## src/rtl/alu_seq_pkg.sv

```systemverilog
// alu_seq_pkg: sequencer state encoding and 74181 select/mode codes for common operations
package alu_seq_pkg;
  typedef enum logic [1:0] {IDLE, RUN, DONE} state_t;
  typedef struct packed {
    logic [3:0] s;
    logic       m;
  } alu_op_t;
  localparam alu_op_t ALU_ADD = '{s: 4'b1001, m: 1'b0};
  localparam alu_op_t ALU_SUB = '{s: 4'b0110, m: 1'b0};
  localparam alu_op_t ALU_XOR = '{s: 4'b0110, m: 1'b1};
  localparam alu_op_t ALU_AND = '{s: 4'b1011, m: 1'b1};
endpackage

```

## src/rtl/alu_settle_timer.sv

```systemverilog
// alu_settle_timer: loadable down-counter that holds each nibble for N clocks
//  clk, reset_n : clock, async active-low reset
//  load         : reload with N-1 (start of a nibble)
//  en           : count down while nonzero
//  zero         : counter is 0, slice outputs may be sampled
module alu_settle_timer
  import alu_seq_pkg::*;
#(
  parameter int N = 2
) (
  input  logic clk,
  input  logic reset_n,
  input  logic load,
  input  logic en,
  output logic zero
);
  localparam int CW = N > 1 ? $clog2(N) : 1;
  logic [CW-1:0] cnt;
  always_ff @(posedge clk or negedge reset_n)
    if (!reset_n) cnt <= '0;
    else if (load) cnt <= CW'(N - 1);
    else if (en && cnt != '0) cnt <= cnt - 1'b1;
  assign zero = cnt == '0;
endmodule

```

## src/rtl/alu_nibble_sequencer.sv

```systemverilog
// alu_nibble_sequencer: runs a W-bit op through one 4-bit 74181 slice, LS nibble first
//  req_*  : request handshake (S, M, carry in, operands A/B)
//  rsp_*  : response handshake (F, carry out, zero, AND of slice A=B)
//  alu_*  : registered drive to the slice, and its F / CN4b / A=B returns
module alu_nibble_sequencer
  import alu_seq_pkg::*;
#(
  parameter int W             = 16,
  parameter int SETTLE_CYCLES = 2
) (
  input  logic         clk,
  input  logic         reset_n,
  input  logic         req_valid,
  output logic         req_ready,
  input  logic [3:0]   req_s,
  input  logic         req_m,
  input  logic         req_cin,
  input  logic [W-1:0] req_a,
  input  logic [W-1:0] req_b,
  output logic         rsp_valid,
  input  logic         rsp_ready,
  output logic [W-1:0] rsp_f,
  output logic         rsp_cout,
  output logic         rsp_zero,
  output logic         rsp_aeb,
  output logic [3:0]   alu_s,
  output logic         alu_m,
  output logic [3:0]   alu_a,
  output logic [3:0]   alu_b,
  output logic         alu_cnb,
  input  logic [3:0]   alu_f,
  input  logic         alu_cn4b,
  input  logic         alu_aeb
);
  localparam int NIB = W / 4;
  localparam int IW  = NIB > 1 ? $clog2(NIB) : 1;
  state_t         state_q, state_d;
  logic [3:0]     s_q;
  logic           m_q, carry_q, aeb_q;
  logic [W-1:0]   a_q, b_q, f_q;
  logic [IW-1:0]  idx;
  logic           accept, settled, sample, last;
  assign req_ready = state_q == IDLE;
  assign rsp_valid = state_q == DONE;
  assign accept    = req_ready && req_valid;
  assign sample    = state_q == RUN && settled;
  assign last      = idx == IW'(NIB - 1);
  alu_settle_timer #(.N(SETTLE_CYCLES)) u_timer (
    .clk    (clk),
    .reset_n(reset_n),
    .load   (accept || (sample && !last)),
    .en     (state_q == RUN),
    .zero   (settled)
  );
  always_ff @(posedge clk or negedge reset_n)
    if (!reset_n) state_q <= IDLE;
    else state_q <= state_d;
  // accept, final sample and response handshake are mutually exclusive by state
  always_comb begin
    state_d = state_q;
    if (accept) state_d = RUN;
    if (sample && last) state_d = DONE;
    if (rsp_valid && rsp_ready) state_d = IDLE;
  end
  always_ff @(posedge clk or negedge reset_n)
    if (!reset_n) begin
      s_q     <= '0;
      m_q     <= 1'b0;
      a_q     <= '0;
      b_q     <= '0;
      f_q     <= '0;
      carry_q <= 1'b0;
      aeb_q   <= 1'b1;
      idx     <= '0;
    end else if (accept) begin
      s_q     <= req_s;
      m_q     <= req_m;
      a_q     <= req_a;
      b_q     <= req_b;
      carry_q <= req_cin;
      aeb_q   <= 1'b1;
      idx     <= '0;
    end else if (sample) begin
      f_q[{idx, 2'b00} +: 4] <= alu_f;
      carry_q                <= ~alu_cn4b;
      aeb_q                  <= aeb_q & alu_aeb;
      if (!last) idx <= idx + 1'b1;
    end
  // slice inputs come straight from registers so they stay glitch-free per nibble
  assign alu_s    = s_q;
  assign alu_m    = m_q;
  assign alu_a    = a_q[{idx, 2'b00} +: 4];
  assign alu_b    = b_q[{idx, 2'b00} +: 4];
  assign alu_cnb  = ~carry_q;
  assign rsp_f    = f_q;
  assign rsp_cout = carry_q;
  assign rsp_aeb  = aeb_q;
  assign rsp_zero = f_q == '0;
endmodule

```

## config.mk

```make
export PLATFORM = asap7
export DESIGN_NAME = alu_nibble_sequencer
export DESIGN_NICKNAME = d
export VERILOG_FILES = /design/src/rtl/alu_seq_pkg.sv /design/src/rtl/alu_settle_timer.sv /design/src/rtl/alu_nibble_sequencer.sv
export SDC_FILE = /design/constraint.sdc
export NUM_CORES = 1
export LEC_CHECK = 0
export ABC_AREA = 0
export CORE_UTILIZATION = 45
export CORNER = BC
export DETAILED_ROUTE_END_ITERATION = 7
export DONT_BUFFER_PORTS = 1
export HOLD_SLACK_MARGIN = 15.0
export PLACE_DENSITY_LB_ADDON = 0.08
export SLEW_MARGIN = 0
export SYNTH_ARGS = -nofsm -noshare
export SYNTH_HDL_FRONTEND = slang
export SYNTH_SLANG_ARGS = --single-unit
```

## constraint.sdc

```tcl
# times in ps, capacitances in fF
create_clock -name clk -period 220 [get_ports clk]
set_input_delay 11 -clock clk [delete_from_list [all_inputs] [get_ports clk]]
set_output_delay 11 -clock clk [all_outputs]
set_load 1 [all_outputs]
```

Word level (Yosys, flattened, before mapping)

Index checks and enable logic that the tools add are counted.

Bits in registers: 60
Input port bits: 48
Output and inout port bits: 35
Word-level logic and storage cells: 54

$add $sub $neg: 3
Equality and inequality tests: 4
Shift-type cells: 4
Multiplexer cells: 13
Bitwise gates (word level): 5
Reduce and logical (&&, ||, !) cells: 15

Operator list:

| kind                     | count |
|---|---|
| $shiftx A16 B5 Y4        | 2 |
| $bwmux W16               | 1 |
| $logic_not A16 Y1        | 1 |
| $shift A4 B6 Y16 const A | 1 |
| $shiftx A4 B6 Y16        | 1 |
| $mux W2                  | 6 |
| $logic_and A1 B1 Y1      | 6 |
| $mux W1                  | 6 |
| $neg A4 Y6               | 1 |
| $eq A2 B2 Y1 const B     | 2 |
| $not A1 Y1               | 4 |
| $reduce_and A2 Y1        | 2 |
| $reduce_bool A2 Y1       | 2 |
| $reduce_bool A3 Y1       | 1 |
| $add A2 B1 Y2 const B    | 1 |
| $eq A2 B1 Y1 const B     | 1 |
| $logic_not A2 Y1         | 1 |
| $ne A2 B2 Y1 const B     | 1 |
| $and A1 B1 Y1            | 1 |
| $logic_not A1 Y1         | 1 |
| $logic_or A1 B1 Y1       | 1 |
| $sub A1 B1 Y1 const B    | 1 |

Longest topological paths before layout

Gate-level depths: netlist of run 1.

Word-level depth: 5
Mapped depth: 6
Depth with buffers taken out: 4

Modules after synthesis

A second synthesis of run 1 with hierarchy kept.

Cells, all modules: 296
Area, all modules: 43.711 um^2

Modules (own cells, without submodules):

| module               | instances | cells each | area an instance (um^2) | sequential area each (um^2) |
|---|---|---|---|---|
| alu_nibble_sequencer | 1         | 292        | 43.113                  | 22.366 |
| alu_settle_timer     | 1         | 4          | 0.598                   | 0.379 |

Worst setup path after synthesis of run 1

No wires, ideal clock.

Kind: register to register
Start point: register idx[1]
End point: register f_q[2], in the netlist rsp_f[2]
Library setup time: 14.6 ps
Arrival: 135.6 ps
Required time: 205.4 ps
Slack: 69.7 ps
Stages on the path, launching flop included: 7
Path buffers: 2
Clock period less this slack: 150.3 ps
Path through: DFFASRHQNx1 INVx1 BUFx3 OR4x1 BUFx3 NAND2x1 OA21x2

Cells in the longest elaborated chain, start to end: 3
Elaborated cells on any way between the ends: 4
Those cells by class: 1 x add/sub; 2 x shift; 1 x mux

RTL lines:

| element                                                      | RTL line                   | text |
|---|---|---|
| start, declared                                              | alu_nibble_sequencer.sv:41 | `logic [IW-1:0] idx;` |
| start signal, assigned                                       | alu_nibble_sequencer.sv:87 | `if (!last) idx <= idx + 1'b1;` |
| $neg A4 Y6 *                                                 | alu_nibble_sequencer.sv:84 | `f_q[{idx, 2'b00} +: 4] <= alu_f;` |
| $shiftx A4 B6 Y16 / $shift A4 B6 Y16 (equally long branches) | alu_nibble_sequencer.sv:84 |  |
| $bwmux W16 *                                                 | alu_nibble_sequencer.sv:84 |  |
| end signal, assigned by index                                | alu_nibble_sequencer.sv:84 |  |
| end, declared                                                | alu_nibble_sequencer.sv:40 | `logic [W-1:0] a_q, b_q, f_q;` |

Every way passes the cells marked *; elsewhere a longest branch is shown, timed or not.
A chain may end at the register's enable or synchronous reset.

Worst setup path in the final report of run 1

Start point: register state_q[1]
End point: register b_q[2]

Cells in the longest elaborated chain, start to end: 2

RTL lines:

| element                | RTL line                   | text |
|---|---|---|
| start, declared        | alu_nibble_sequencer.sv:37 | `state_t state_q, state_d;` |
| start signal, assigned | alu_nibble_sequencer.sv:57 | `else state_q <= state_d;` |
| $logic_not A2 Y1       | alu_nibble_sequencer.sv:43 | `assign req_ready = state_q == IDLE;` |
| $logic_and A1 B1 Y1    | alu_nibble_sequencer.sv:45 | `assign accept = req_ready && req_valid;` |
| end signal, assigned   | alu_nibble_sequencer.sv:79 | `b_q <= req_b;` |
| end, declared          | alu_nibble_sequencer.sv:40 |  |

No other way between the ends.

==> results of run 1 <==
## worst reg2reg max path: cells and delay by family, from the launching register on
kind	cells	stage delay, ps
compound gates	1	11
buf+inv	3	59
flops	1	68
simple gates	2	62
## path summary, 6_finish.rpt
check                             from           to  slack [ps]  cells past startpoint
max reg2reg                 state_q[1]       b_q[2]           6                      6
min in group asynchronous      reset_n     alu_s[2]          25                      3
min reg2reg                u_timer.cnt  u_timer.cnt          50                      2
min                          req_b[15]      b_q[15]          15                      5
max                         state_q[1]       b_q[2]           6                      6
max in group asynchronous      reset_n      rsp_aeb         116                      3
## power groups by stage
stage	sequential [mW]	clock (mW)	combinational (mW)
CTS	0.871	0.294	1.08
detailed placement	0.883	0	0.867
floorplan	0.846	0	0.880
global placement	0.882	0	0.862
finish	0.872	0.295	1.24
global route	0.886	0.310	1.30
## per-layer routing
layer  share of wire, %  vias to the layer above  GRT usage, %
M5                  4.2                        0          3.26
M3                   49                      201          15.1
M2                   37                     1967          18.2
M4                  9.4                       51          3.44
M1                    -                     1433             -
M7                    0                        -             0
M6                    0                        0             0
## synthesized netlist by cell type (all sizes together), types with 3 or more instances
cell,instances,area share (%)
AND2,23,4.7
AND3,3,0.59
AND4,3,0.69
AO21,55,12
BUF,20,5.7
DFFASRHQN,60,52
INV,45,4.5
NAND2,30,6.1
NOR2,24,4.8
OA21,19,4.4
OA211,8,2.1
## area by class of cell
class / count / area (um^2)
inverter: 45 / 2.00
sequential: 60 / 22.7
fill: 541 / 32.1
timing repair buffer: 213 / 15.6
tap: 72 / 2.10
multi-input combinational: 177 / 16.8
tie: 60 / 2.62
clock buffer: 13 / 1.31
clock inverter: 3 / 0.219
## sequential cells by signal, summed over array words and instances (netlist names)
signal       count
a_q             16
b_q             16
rsp_f           16
alu_s            4
idx              2
state_q          2
alu_m            1
rsp_aeb          1
rsp_cout         1
u_timer.cnt      1
## per-stage QoR
step / instance area (um^2) / util (%) / cells / total power, mW / hold slack, ps
finish: 63.5 / 66.4 / 643 / 2.40 / 14.9
global route: 63.5 / 66.4 / 643 / 2.49 / 13.3
CTS: 55.6 / 58.2 / 535 / 2.24 / -23.3
detailed placement: 46.7 / 48.9 / 418 / 1.75 / -4.46
global placement: 46.7 / 48.9 / 418 / 1.74 / -3.94
floorplan: 46.7 / - / 362 / 1.73 / -14.8
## logic make-up after synthesis
| kind of cell | count (synthesis) | share of synthesized area [%] |
|---|---|---|
| and+or+nand+nor | 91 | 18.7 |
| buffers and inverters | 65 | 10.2 |
| AOI/OAI and AO/OA | 86 | 19.4 |
| other | 1 | 0.0991 |
| DFF | 60 | 51.6 |
==> impl_metrics.py, run 1 <==
metrics = {
    "run_status": {
        "status": "finished, final reports clean",
    },
    "clocking": {
        "clk_pin_slew_worst_paths_ps": 23,
        "cts.sinks": 60,
        "cts_made_buffers": 9,
        "cts_max_path_buffers": 2,
        "cts-resized-gates": 0,
        "hold_buffers": 101,
        "cts.repair_timing.setup_buffer_count": 0,
        "root_buffer": "BUFx2_ASAP7_75t_R",
        "htree_levels": 3,
        "tritoncts": "built",
        "insertion_delay_ps": 44,
    },
    "hold_path": {
        "min_path_type": "primary input to flip-flop",
    },
    "flow_run": {
        "max_cap_viol_count": 0,
    },
    "pwr": {
        "pwr-share-seq_pct": 36.3,
        "power.net_switching_mw": 0.829,
        "max-vdd-ir-drop_mv": 10.2,
        "internal_power_mw": 1.57,
        "power_leakage_nw": 30.8,
        "power.switching_fraction_pct": 34.5,
        "powerDensity_nw_per_um2": 37900,
        "p_comb_share_pct": 51.4,
        "clockPowerShare_pct": 12.3,
    },
    "detailed_routing": {
        "dr.pass1.iters": 2,
        "postRouteAntennaNets": 0,
        "detailroute.via_count": 3652,
        "detailroute.wirelength.m3_um": 500,
        "m4WireLength_um": 96,
        "routedLengthm2_um": 376,
        "drt-vias-per-instance": 5.68,
        "drc_errors": 0,
        "routedWlPerCell_um": 1.58,
        "drt-initial-drc-count": 42,
        "routed_wl_mm": 1.02,
    },
    "logic_synthesis": {
        "synth_area_um2": 44.1,
        "synthesis.instances": 303,
        "synth_ff_type": "DFFASRHQNx1_ASAP7_75t_R",
        "yosysSeqAreaShare_pct": 51.6,
        "ys_warn_count": 1,
        "average_cell_area_after_synthesis_um2": 0.146,
        "ys_async_sr_fraction_pct": 100,
        "synth.lib_cells_used.distinct": 26,
        "ys_seq_elements": 60,
    },
    "worst_setup_path": {
        "cp_max_fo": 28,
        "crit_slowest_cell": "DFFASRHQNx1_ASAP7_75t_R",
        "critical-path-top-delay-family": "flip-flops",
        "timing.critical_path.arrival_ps": 245,
        "timing.critical_path.slowest_cell_delay_ps": 68,
        "critical_path.endpoint_type": "flip-flop",
        "worst_setup_path_start_kind": "flip-flop",
        "cp_cell_sequence": "AND3x1 -> BUFx3 -> AND2x2 -> BUFx2 -> AO21x2 -> BUFx2",
        "crit_path_class": "flip-flop to flip-flop",
        "cp_num_buf_inv": 3,
        "critPathRequiredTime_ps": 252,
        "worst_path_most_repeated_cell": "BUFx2_ASAP7_75t_R",
    },
    "timing": {
        "setup_total_negative_slack_ps": 0,
        "setup_viol": 0,
        "rsz_0062_raised_after_global_routing": "no",
        "maxClockFrequency_ghz": 4.68,
        "layout_setup_ws_ps": 6.44,
        "timing.final.crit_period_ps": 214,
        "worst_slew_pin_slew_ps": 199,
        "timing.max_slew.rel_slack_pct": 37.8,
        "timing_hold_violations_final": 0,
        "slew_violations": 0,
        "fin_crit_sh_pct": 97.1,
        "finalClockSkew_ps": 3.63,
    },
    "grt": {
        "grt_max_degree": 61,
        "vias_in_the_first_global_route": 3078,
        "globalRouteTotalUtil_pct": 8.06,
        "grt_pass1_wl_mm": 1.43,
        "grt_remaining_overflow": 0,
    },
    "layout": {
        "most_frequent_standard_cell_in_the_layout_excluding_fill_and_tap_cells": "BUFx2_ASAP7_75t_R",
        "nets": 614,
        "layout-drive-gt1-share_pct": 54.6,
        "final_cell_mix": "BUFx2_ASAP7_75t_R, DFFASRHQNx1_ASAP7_75t_R, TIEHIx1_ASAP7_75t_R",
        "num_antenna_cells": 0,
        "flow.area_growth_from_synthesis_pct": 43.8,
    },
    "floorplan": {
        "floorplan.io_pins": 83,
        "design.die.area_um2": 142,
        "core-area_um2": 95.5,
        "initial_utilization_pct": 46.2,
        "die_width_um": 11.9,
        "core.rowCount": 36,
        "fp.dieH_um": 11.9,
    },
    "placement": {
        "hpwl_um": 576,
        "detailedPlace.worstSlack_ps": 36.6,
        "gp_routability_congestion": 0.519,
        "numPortBuffers": 0,
    },
}
Power figures use the tool's default switching activity.
==> inputs of run 2 (changes only) <==
CORE_UTILIZATION = 55   (was 45)
==> run 2 against run 1 <==
  * The flow now finishes with violations (negative setup slack)
  * Core utilization up 16 points
  * Fmax down 3.1%
  * Die area down 15%
  * Combinational power about the same
  * Sequential share of layout area up 0.066 points
  * Via count up 4.2%
  * Cell count down 1.4%
  * Power up 1.2%
  * Worst hold slack worse by 9.8 ps
  * Largest cell class unchanged
  * Highest routed layer unchanged
==> impl_metrics.py, run 2 (synthesized netlist as in run 1, its figures left out) <==
metrics = {
    "run_status": {
        "status": "finished with violations",
        "failing_checks": "negative setup slack",
    },
    "timing": {
        "timing.hold.ws_ps": 5.12,
        "fin_crit_sh_pct": 100,
        "timing.max_slew.rel_slack_pct": 31.2,
        "timing_hold_violations_final": 0,
        "rsz_0062_raised_after_global_routing": "no",
        "maxClockFrequency_ghz": 4.54,
        "setup_viol": 1,
        "finalClockSkew_ps": 3.33,
        "setup_total_negative_slack_ps": -0.442,
        "timing.final.crit_period_ps": 220,
        "slew_violations": 0,
        "worst_slew_pin_slew_ps": 220,
        "layout_setup_ws_ps": -0.442,
    },
    "clocking": {
        "insertion_delay_ps": 44,
        "cts_max_path_buffers": 2,
        "htree_levels": 3,
        "root_buffer": "BUFx2_ASAP7_75t_R",
        "cts.repair_timing.setup_buffer_count": 0,
        "tritoncts": "built",
        "clk_pin_slew_worst_paths_ps": 24,
        "cts.sinks": 60,
        "cts_made_buffers": 9,
    },
    "floorplan": {
        "core.rowCount": 32,
        "design.die.area_um2": 120,
        "floorplan.io_pins": 83,
        "fp.dieH_um": 11.0,
        "core-area_um2": 77.0,
        "initial_utilization_pct": 57.3,
        "die_width_um": 11.0,
    },
    "placement": {
        "numPortBuffers": 0,
        "detailedPlace.worstSlack_ps": 40.6,
        "gp_routability_congestion": 0.525,
        "hpwl_um": 555,
    },
    "layout": {
        "most_frequent_standard_cell_in_the_layout_excluding_fill_and_tap_cells": "BUFx2_ASAP7_75t_R",
        "nFillCells": 342,
        "num_antenna_cells": 0,
        "flow.area_growth_from_synthesis_pct": 43.6,
        "final_cell_mix": "BUFx2_ASAP7_75t_R, DFFASRHQNx1_ASAP7_75t_R, TIEHIx1_ASAP7_75t_R",
        "layout-drive-gt1-share_pct": 54.6,
        "fin_util_pct": 82.3,
        "nets": 613,
    },
    "worst_setup_path": {
        "critPathRequiredTime_ps": 252,
        "timing.reg2reg.setup_slack_ps": -0.4,
        "cp_max_fo": 54,
        "worst_setup_path_start_kind": "flip-flop",
        "timing.critical_path.arrival_ps": 253,
        "critical_path.reg2reg.startpoint": "state_q[1]",
        "crit_path_class": "flip-flop to flip-flop",
        "reg2reg_to": "b_q[13]",
        "critical_path.endpoint_type": "flip-flop",
        "ff2ff_path_depth": 6,
    },
    "flow_run": {
        "max_cap_viol_count": 0,
    },
    "pwr": {
        "design_power_total_mw": 2.43,
        "powerDensity_nw_per_um2": 38400,
        "power_leakage_nw": 30.9,
        "max-vdd-ir-drop_mv": 9.65,
    },
    "grt": {
        "globalRouteTotalUtil_pct": 9.14,
        "vias_in_the_first_global_route": 3080,
        "grt_pass1_wl_mm": 1.41,
        "grt_max_degree": 61,
        "grt_remaining_overflow": 0,
    },
    "detailed_routing": {
        "dr.pass1.iters": 4,
        "drt-vias-per-instance": 6.00,
        "m4WireLength_um": 129,
        "routedWlPerCell_um": 1.67,
        "postRouteAntennaNets": 0,
        "detailroute.via_count": 3806,
        "detailroute.wirelength.m3_um": 526,
        "routedLengthm2_um": 359,
        "routed_wl_mm": 1.06,
        "drt-initial-drc-count": 101,
        "drc_errors": 0,
    },
    "hold_path": {
        "min_path_type": "primary input to async pin",
    },
}
## run 2: changes by cell type in the layout (fill, tap and decap cells not counted)
cell,change
BUFx3_ASAP7_75t_R,-2
INVx3_ASAP7_75t_R,-2
BUFx12_ASAP7_75t_R,+1
BUFx4f_ASAP7_75t_R,+1
INVx4_ASAP7_75t_R,+1
## run 2: worst max-delay path, stage by stage (launching register included)
cell and delay [ps]:
DFFASRHQNx1_ASAP7_75t_R 69, AND3x1_ASAP7_75t_R 28, BUFx6f_ASAP7_75t_R 24, AND2x2_ASAP7_75t_R 26
BUFx2_ASAP7_75t_R 13, AO21x1_ASAP7_75t_R 12, BUFx2_ASAP7_75t_R 14
## run 2: repair_timing
action | CTS | global route
hold buffers | 103 | 106
endpoints found under the hold margin | 120 | 41
endpoints found under the setup margin | 0 | 1
resized for setup | 0 | 2
## run 2: cell type report
type                            count  area [um^2]  area share (%)
Clock buffer                       14         1.55            2.44
Timing Repair Buffer              212         15.6            24.6
Multi-Input combinational cell    177         16.8            26.5
Tap cell                           64         1.87            2.95
Tie cell                           60         2.62            4.14
Sequential cell                    60         22.7            35.9
Inverter                           45         2.00            3.15
Clock inverter                      2        0.160           0.253
## run 2: worst max path at each step
stage	startpoint	end	slack, ps	depth (start not counted)
final	state_q[1]	b_q[13]	-0.4	6
after global routing	state_q[1]	b_q[0]	0.8	6
after CTS	idx[0]	alu_a[1]	8	4
after detailed placement	state_q[1]	rsp_cout	41	4
after global placement	state_q[1]	rsp_cout	42	4
after floorplan	idx[1]	rsp_f[2]	70	6
## run 2: metal layers
metal	vias to the layer above	global-route usage (%)	share of wire, %
M2	2005	20.8	34
M4	44	3.99	12
M3	326	16.3	50
M7	-	0	0
M1	1431	-	-
M6	0	0	0
M5	0	4.35	4.3
## run 2: stage by stage
step	cell area [um^2]	instances
after floorplan	46.7	362
after global placement	46.4	409
after detailed placement	46.4	409
after CTS	55.6	528
after global routing	63.3	634
final	63.3	634
## run 2: power by group
part | internal (mW) | switching [mW] | leakage, nW
registers | 0.707 | 0.167 | 7.02
logic | 0.723 | 0.514 | 22.5
clock network | 0.167 | 0.155 | 1.31
total | 1.60 | 0.835 | 30.9
==> inputs of run 3 (changes only) <==
SYNTH_HIERARCHICAL = 1   (was not set)
SYNTH_MINIMUM_KEEP_SIZE = 0   (was not set)
==> run 3 against run 2 <==
  * The run now ends clean
  * Area after synthesis fell by 0.92%
  * Synthesized cell count fell by 2.3%
  * Non-clock buffer count rose by 1
  * Cell count fell by 0.95%
  * Critical path depth did not move
  * Via count fell by 3.6%
  * Worst setup slack improved by 2.0 ps
  * Global-route usage fell by 0.16 points
  * Clock power fell by 7.2%
  * Count of clock-buffer cells in the layout fell by 1
  * Register-to-register slack improved by 2 ps
  * Critical endpoint is now b_q[11]
  * Largest cell class unchanged
==> impl_metrics.py, run 3 <==
metrics = {
    "logic_synthesis": {
        "ys_async_sr_fraction_pct": 100,
        "ys_warn_count": 33,
        "average_cell_area_after_synthesis_um2": 0.148,
        "synth_area_um2": 43.7,
        "synthMostInstantiatedCell": "DFFASRHQNx1_ASAP7_75t_R",
        "synth_ff_type": "DFFASRHQNx1_ASAP7_75t_R",
        "synth.lib_cells_used.distinct": 26,
        "synthesis.instances": 296,
        "yosysTopAreaCell": "DFFASRHQNx1_ASAP7_75t_R",
        "ys_seq_elements": 60,
        "post_synth_main_area_contributors": "DFFASRHQNx1_ASAP7_75t_R, AO21x1_ASAP7_75t_R, NOR2x1_ASAP7_75t_R, NAND2x1_ASAP7_75t_R, OA21x2_ASAP7_75t_R",
        "yosysSeqAreaShare_pct": 52.0,
        "synth.top_cells.by_count": "DFFASRHQNx1_ASAP7_75t_R, AO21x1_ASAP7_75t_R, NOR2x1_ASAP7_75t_R",
        "netlist.area_leader.share_pct": 52.0,
    },
    "clocking": {
        "clk_pin_slew_worst_paths_ps": 22,
        "cts_max_path_buffers": 2,
        "root_buffer": "BUFx2_ASAP7_75t_R",
        "cts-resized-gates": 0,
        "insertion_delay_ps": 45,
        "htree_levels": 3,
        "cts_made_buffers": 9,
        "tritoncts": "built",
        "cts.sinks": 60,
    },
    "worst_setup_path": {
        "crit_path_class": "flip-flop to flip-flop",
        "critPathRequiredTime_ps": 254,
        "cp_max_fo": 36,
        "critical-path-top-delay-family": "flip-flops",
        "timing.critical_path.slowest_cell_delay_ps": 65,
        "cp_cell_sequence": "AND3x4 -> BUFx6f -> NOR2x1 -> AO21x1 -> BUFx2 -> BUFx2",
        "worst_path_most_repeated_cell": "BUFx2_ASAP7_75t_R",
        "worst_setup_path_start_kind": "flip-flop",
        "critical_path.endpoint_type": "flip-flop",
        "cp_num_buf_inv": 3,
        "critical_path.reg2reg.startpoint": "state_q[1]",
        "timing.critical_path.arrival_ps": 252,
        "crit_slowest_cell": "DFFASRHQNx1_ASAP7_75t_R",
        "setup.worst_path.start": "state_q[1]",
    },
    "grt": {
        "grt_pass1_wl_mm": 1.39,
        "globalRouteTotalUtil_pct": 8.97,
        "grt_remaining_overflow": 0,
        "vias_in_the_first_global_route": 3015,
        "grt_max_degree": 61,
    },
    "placement": {
        "hpwl_um": 558,
        "dp.cells": 405,
        "gp_routability_congestion": 0.558,
        "placement.cell_area_um2": 46.2,
        "numPortBuffers": 0,
    },
    "timing": {
        "timing.hold.ws_ps": 4.58,
        "worst_slew_pin_slew_ps": 204,
        "timing.max_slew.rel_slack_pct": 36.2,
        "slew_violations": 0,
        "setup_viol": 0,
        "fin_crit_sh_pct": 99.3,
        "finalClockSkew_ps": 3.83,
        "maxClockFrequency_ghz": 4.58,
        "timing_hold_violations_final": 0,
        "timing.final.crit_period_ps": 218,
    },
    "layout": {
        "nFillCells": 329,
        "stdcell_area_um2": 62.9,
        "fin_util_pct": 82.2,
        "num_antenna_cells": 0,
        "most_frequent_standard_cell_in_the_layout_excluding_fill_and_tap_cells": "BUFx2_ASAP7_75t_R",
        "flow.area_growth_from_synthesis_pct": 43.9,
        "final-instance-count-excl-fill": 628,
        "final_cell_mix": "BUFx2_ASAP7_75t_R, DFFASRHQNx1_ASAP7_75t_R, TIEHIx1_ASAP7_75t_R",
        "layout-drive-gt1-share_pct": 49.1,
        "nets": 607,
    },
    "floorplan": {
        "floorplan.io_pins": 83,
        "core-area_um2": 76.5,
        "design.die.area_um2": 119,
        "die_width_um": 10.9,
        "core.rowCount": 32,
        "fp.dieH_um": 10.9,
        "initial_utilization_pct": 57.1,
    },
    "pwr": {
        "powerDensity_nw_per_um2": 40000,
        "design_power_total_mw": 2.52,
        "power_leakage_nw": 29.9,
        "max-vdd-ir-drop_mv": 10.9,
    },
    "detailed_routing": {
        "routedWlPerCell_um": 1.62,
        "dr.pass1.iters": 6,
        "drc_errors": 0,
        "drt-vias-per-instance": 5.84,
        "drt-initial-drc-count": 83,
        "postRouteAntennaNets": 0,
        "routed_wl_mm": 1.02,
        "detailroute.via_count": 3670,
    },
    "hold_path": {
        "min_path_type": "primary input to flip-flop",
        "hp-start": "rsp_ready",
    },
    "flow_run": {
        "max_cap_viol_count": 0,
    },
    "run_status": {
        "status": "finished, final reports clean",
    },
}
[run 3: cell count changes in the layout (fill, tap and decap cells not counted), sizes merged, moves of 2 or more]
cell   delta
NAND2     -2
OR2       +8
OAI21     +7
NOR2     +11
AO21      -7
INV       -7
AND2     -16
[run 3: worst paths after layout]
kind / to / slack [ps] / cells after the start
max: b_q[11] / 2 / 6
min: state_q[1] / 5 / 5
max reg2reg: b_q[11] / 2 / 6
min reg2reg: u_timer/cnt / 41 / 1
max in group asynchronous: rsp_aeb / 127 / 2
min in group asynchronous: rsp_f[3] / 12 / 2
[run 3: repair_timing]
action / CTS / global route
setup buffers: 0 / 0
endpoints found under the hold margin: 119 / 43
endpoints found under the setup margin: 0 / 0
hold buffers: 102 / 105
[run 3: cell type report]
class | instances | area (um^2) | area share (%)
tie cells | 60 | 2.62 | 4.17
inverters | 37 | 1.66 | 2.64
multi-input cells | 178 | 16.7 | 26.5
well taps | 64 | 1.87 | 2.97
flip-flops and latches | 60 | 22.7 | 36.2
repair buffers | 213 | 15.7 | 25.0
clock buffers | 13 | 1.36 | 2.16
clock inverters | 3 | 0.219 | 0.348
[run 3: tightest hold or removal path, stage by stage]
cell                 delay (ps)
BUFx2_ASAP7_75t_R            10
AO21x1_ASAP7_75t_R           12
BUFx2_ASAP7_75t_R            12
NAND2x1_ASAP7_75t_R           5
BUFx2_ASAP7_75t_R            12
[run 3: stage by stage]
| step | setup TNS [ps] | setup WS, ps |
|---|---|---|
| detailed placement | 0 | 38.9 |
| finish | 0 | 1.53 |
| floorplan | 0 | 64.2 |
| global placement | 0 | 40.6 |
| CTS | 0 | 19.8 |
| global route | -7.47 | -2.33 |
[run 3: metal layers]
metal  wire length (um)  vias up  track usage (%)  part of all wire, %
M7                    0        -                0                    0
M1                    -     1419                -                    -
M2                  338     1917             20.0                   33
M5                   59        0             4.83                  5.8
M6                    0        0                0                    0
M4                  112       60             3.68                   11
M3                  506      274             16.3                   50
[run 3: cell families after synthesis]
logic type,share of synthesized area (%)
buf+inv,9.57
other cells,0.200
simple gates,19.0
flops,52.0
compound gates,19.1
[run 3: report_power, final]
group	leakage, nW	internal [mW]	switching [mW]
clock	1.15	0.143	0.156
sequential	7.05	0.720	0.195
combinational	21.7	0.764	0.542
total	29.9	1.63	0.892
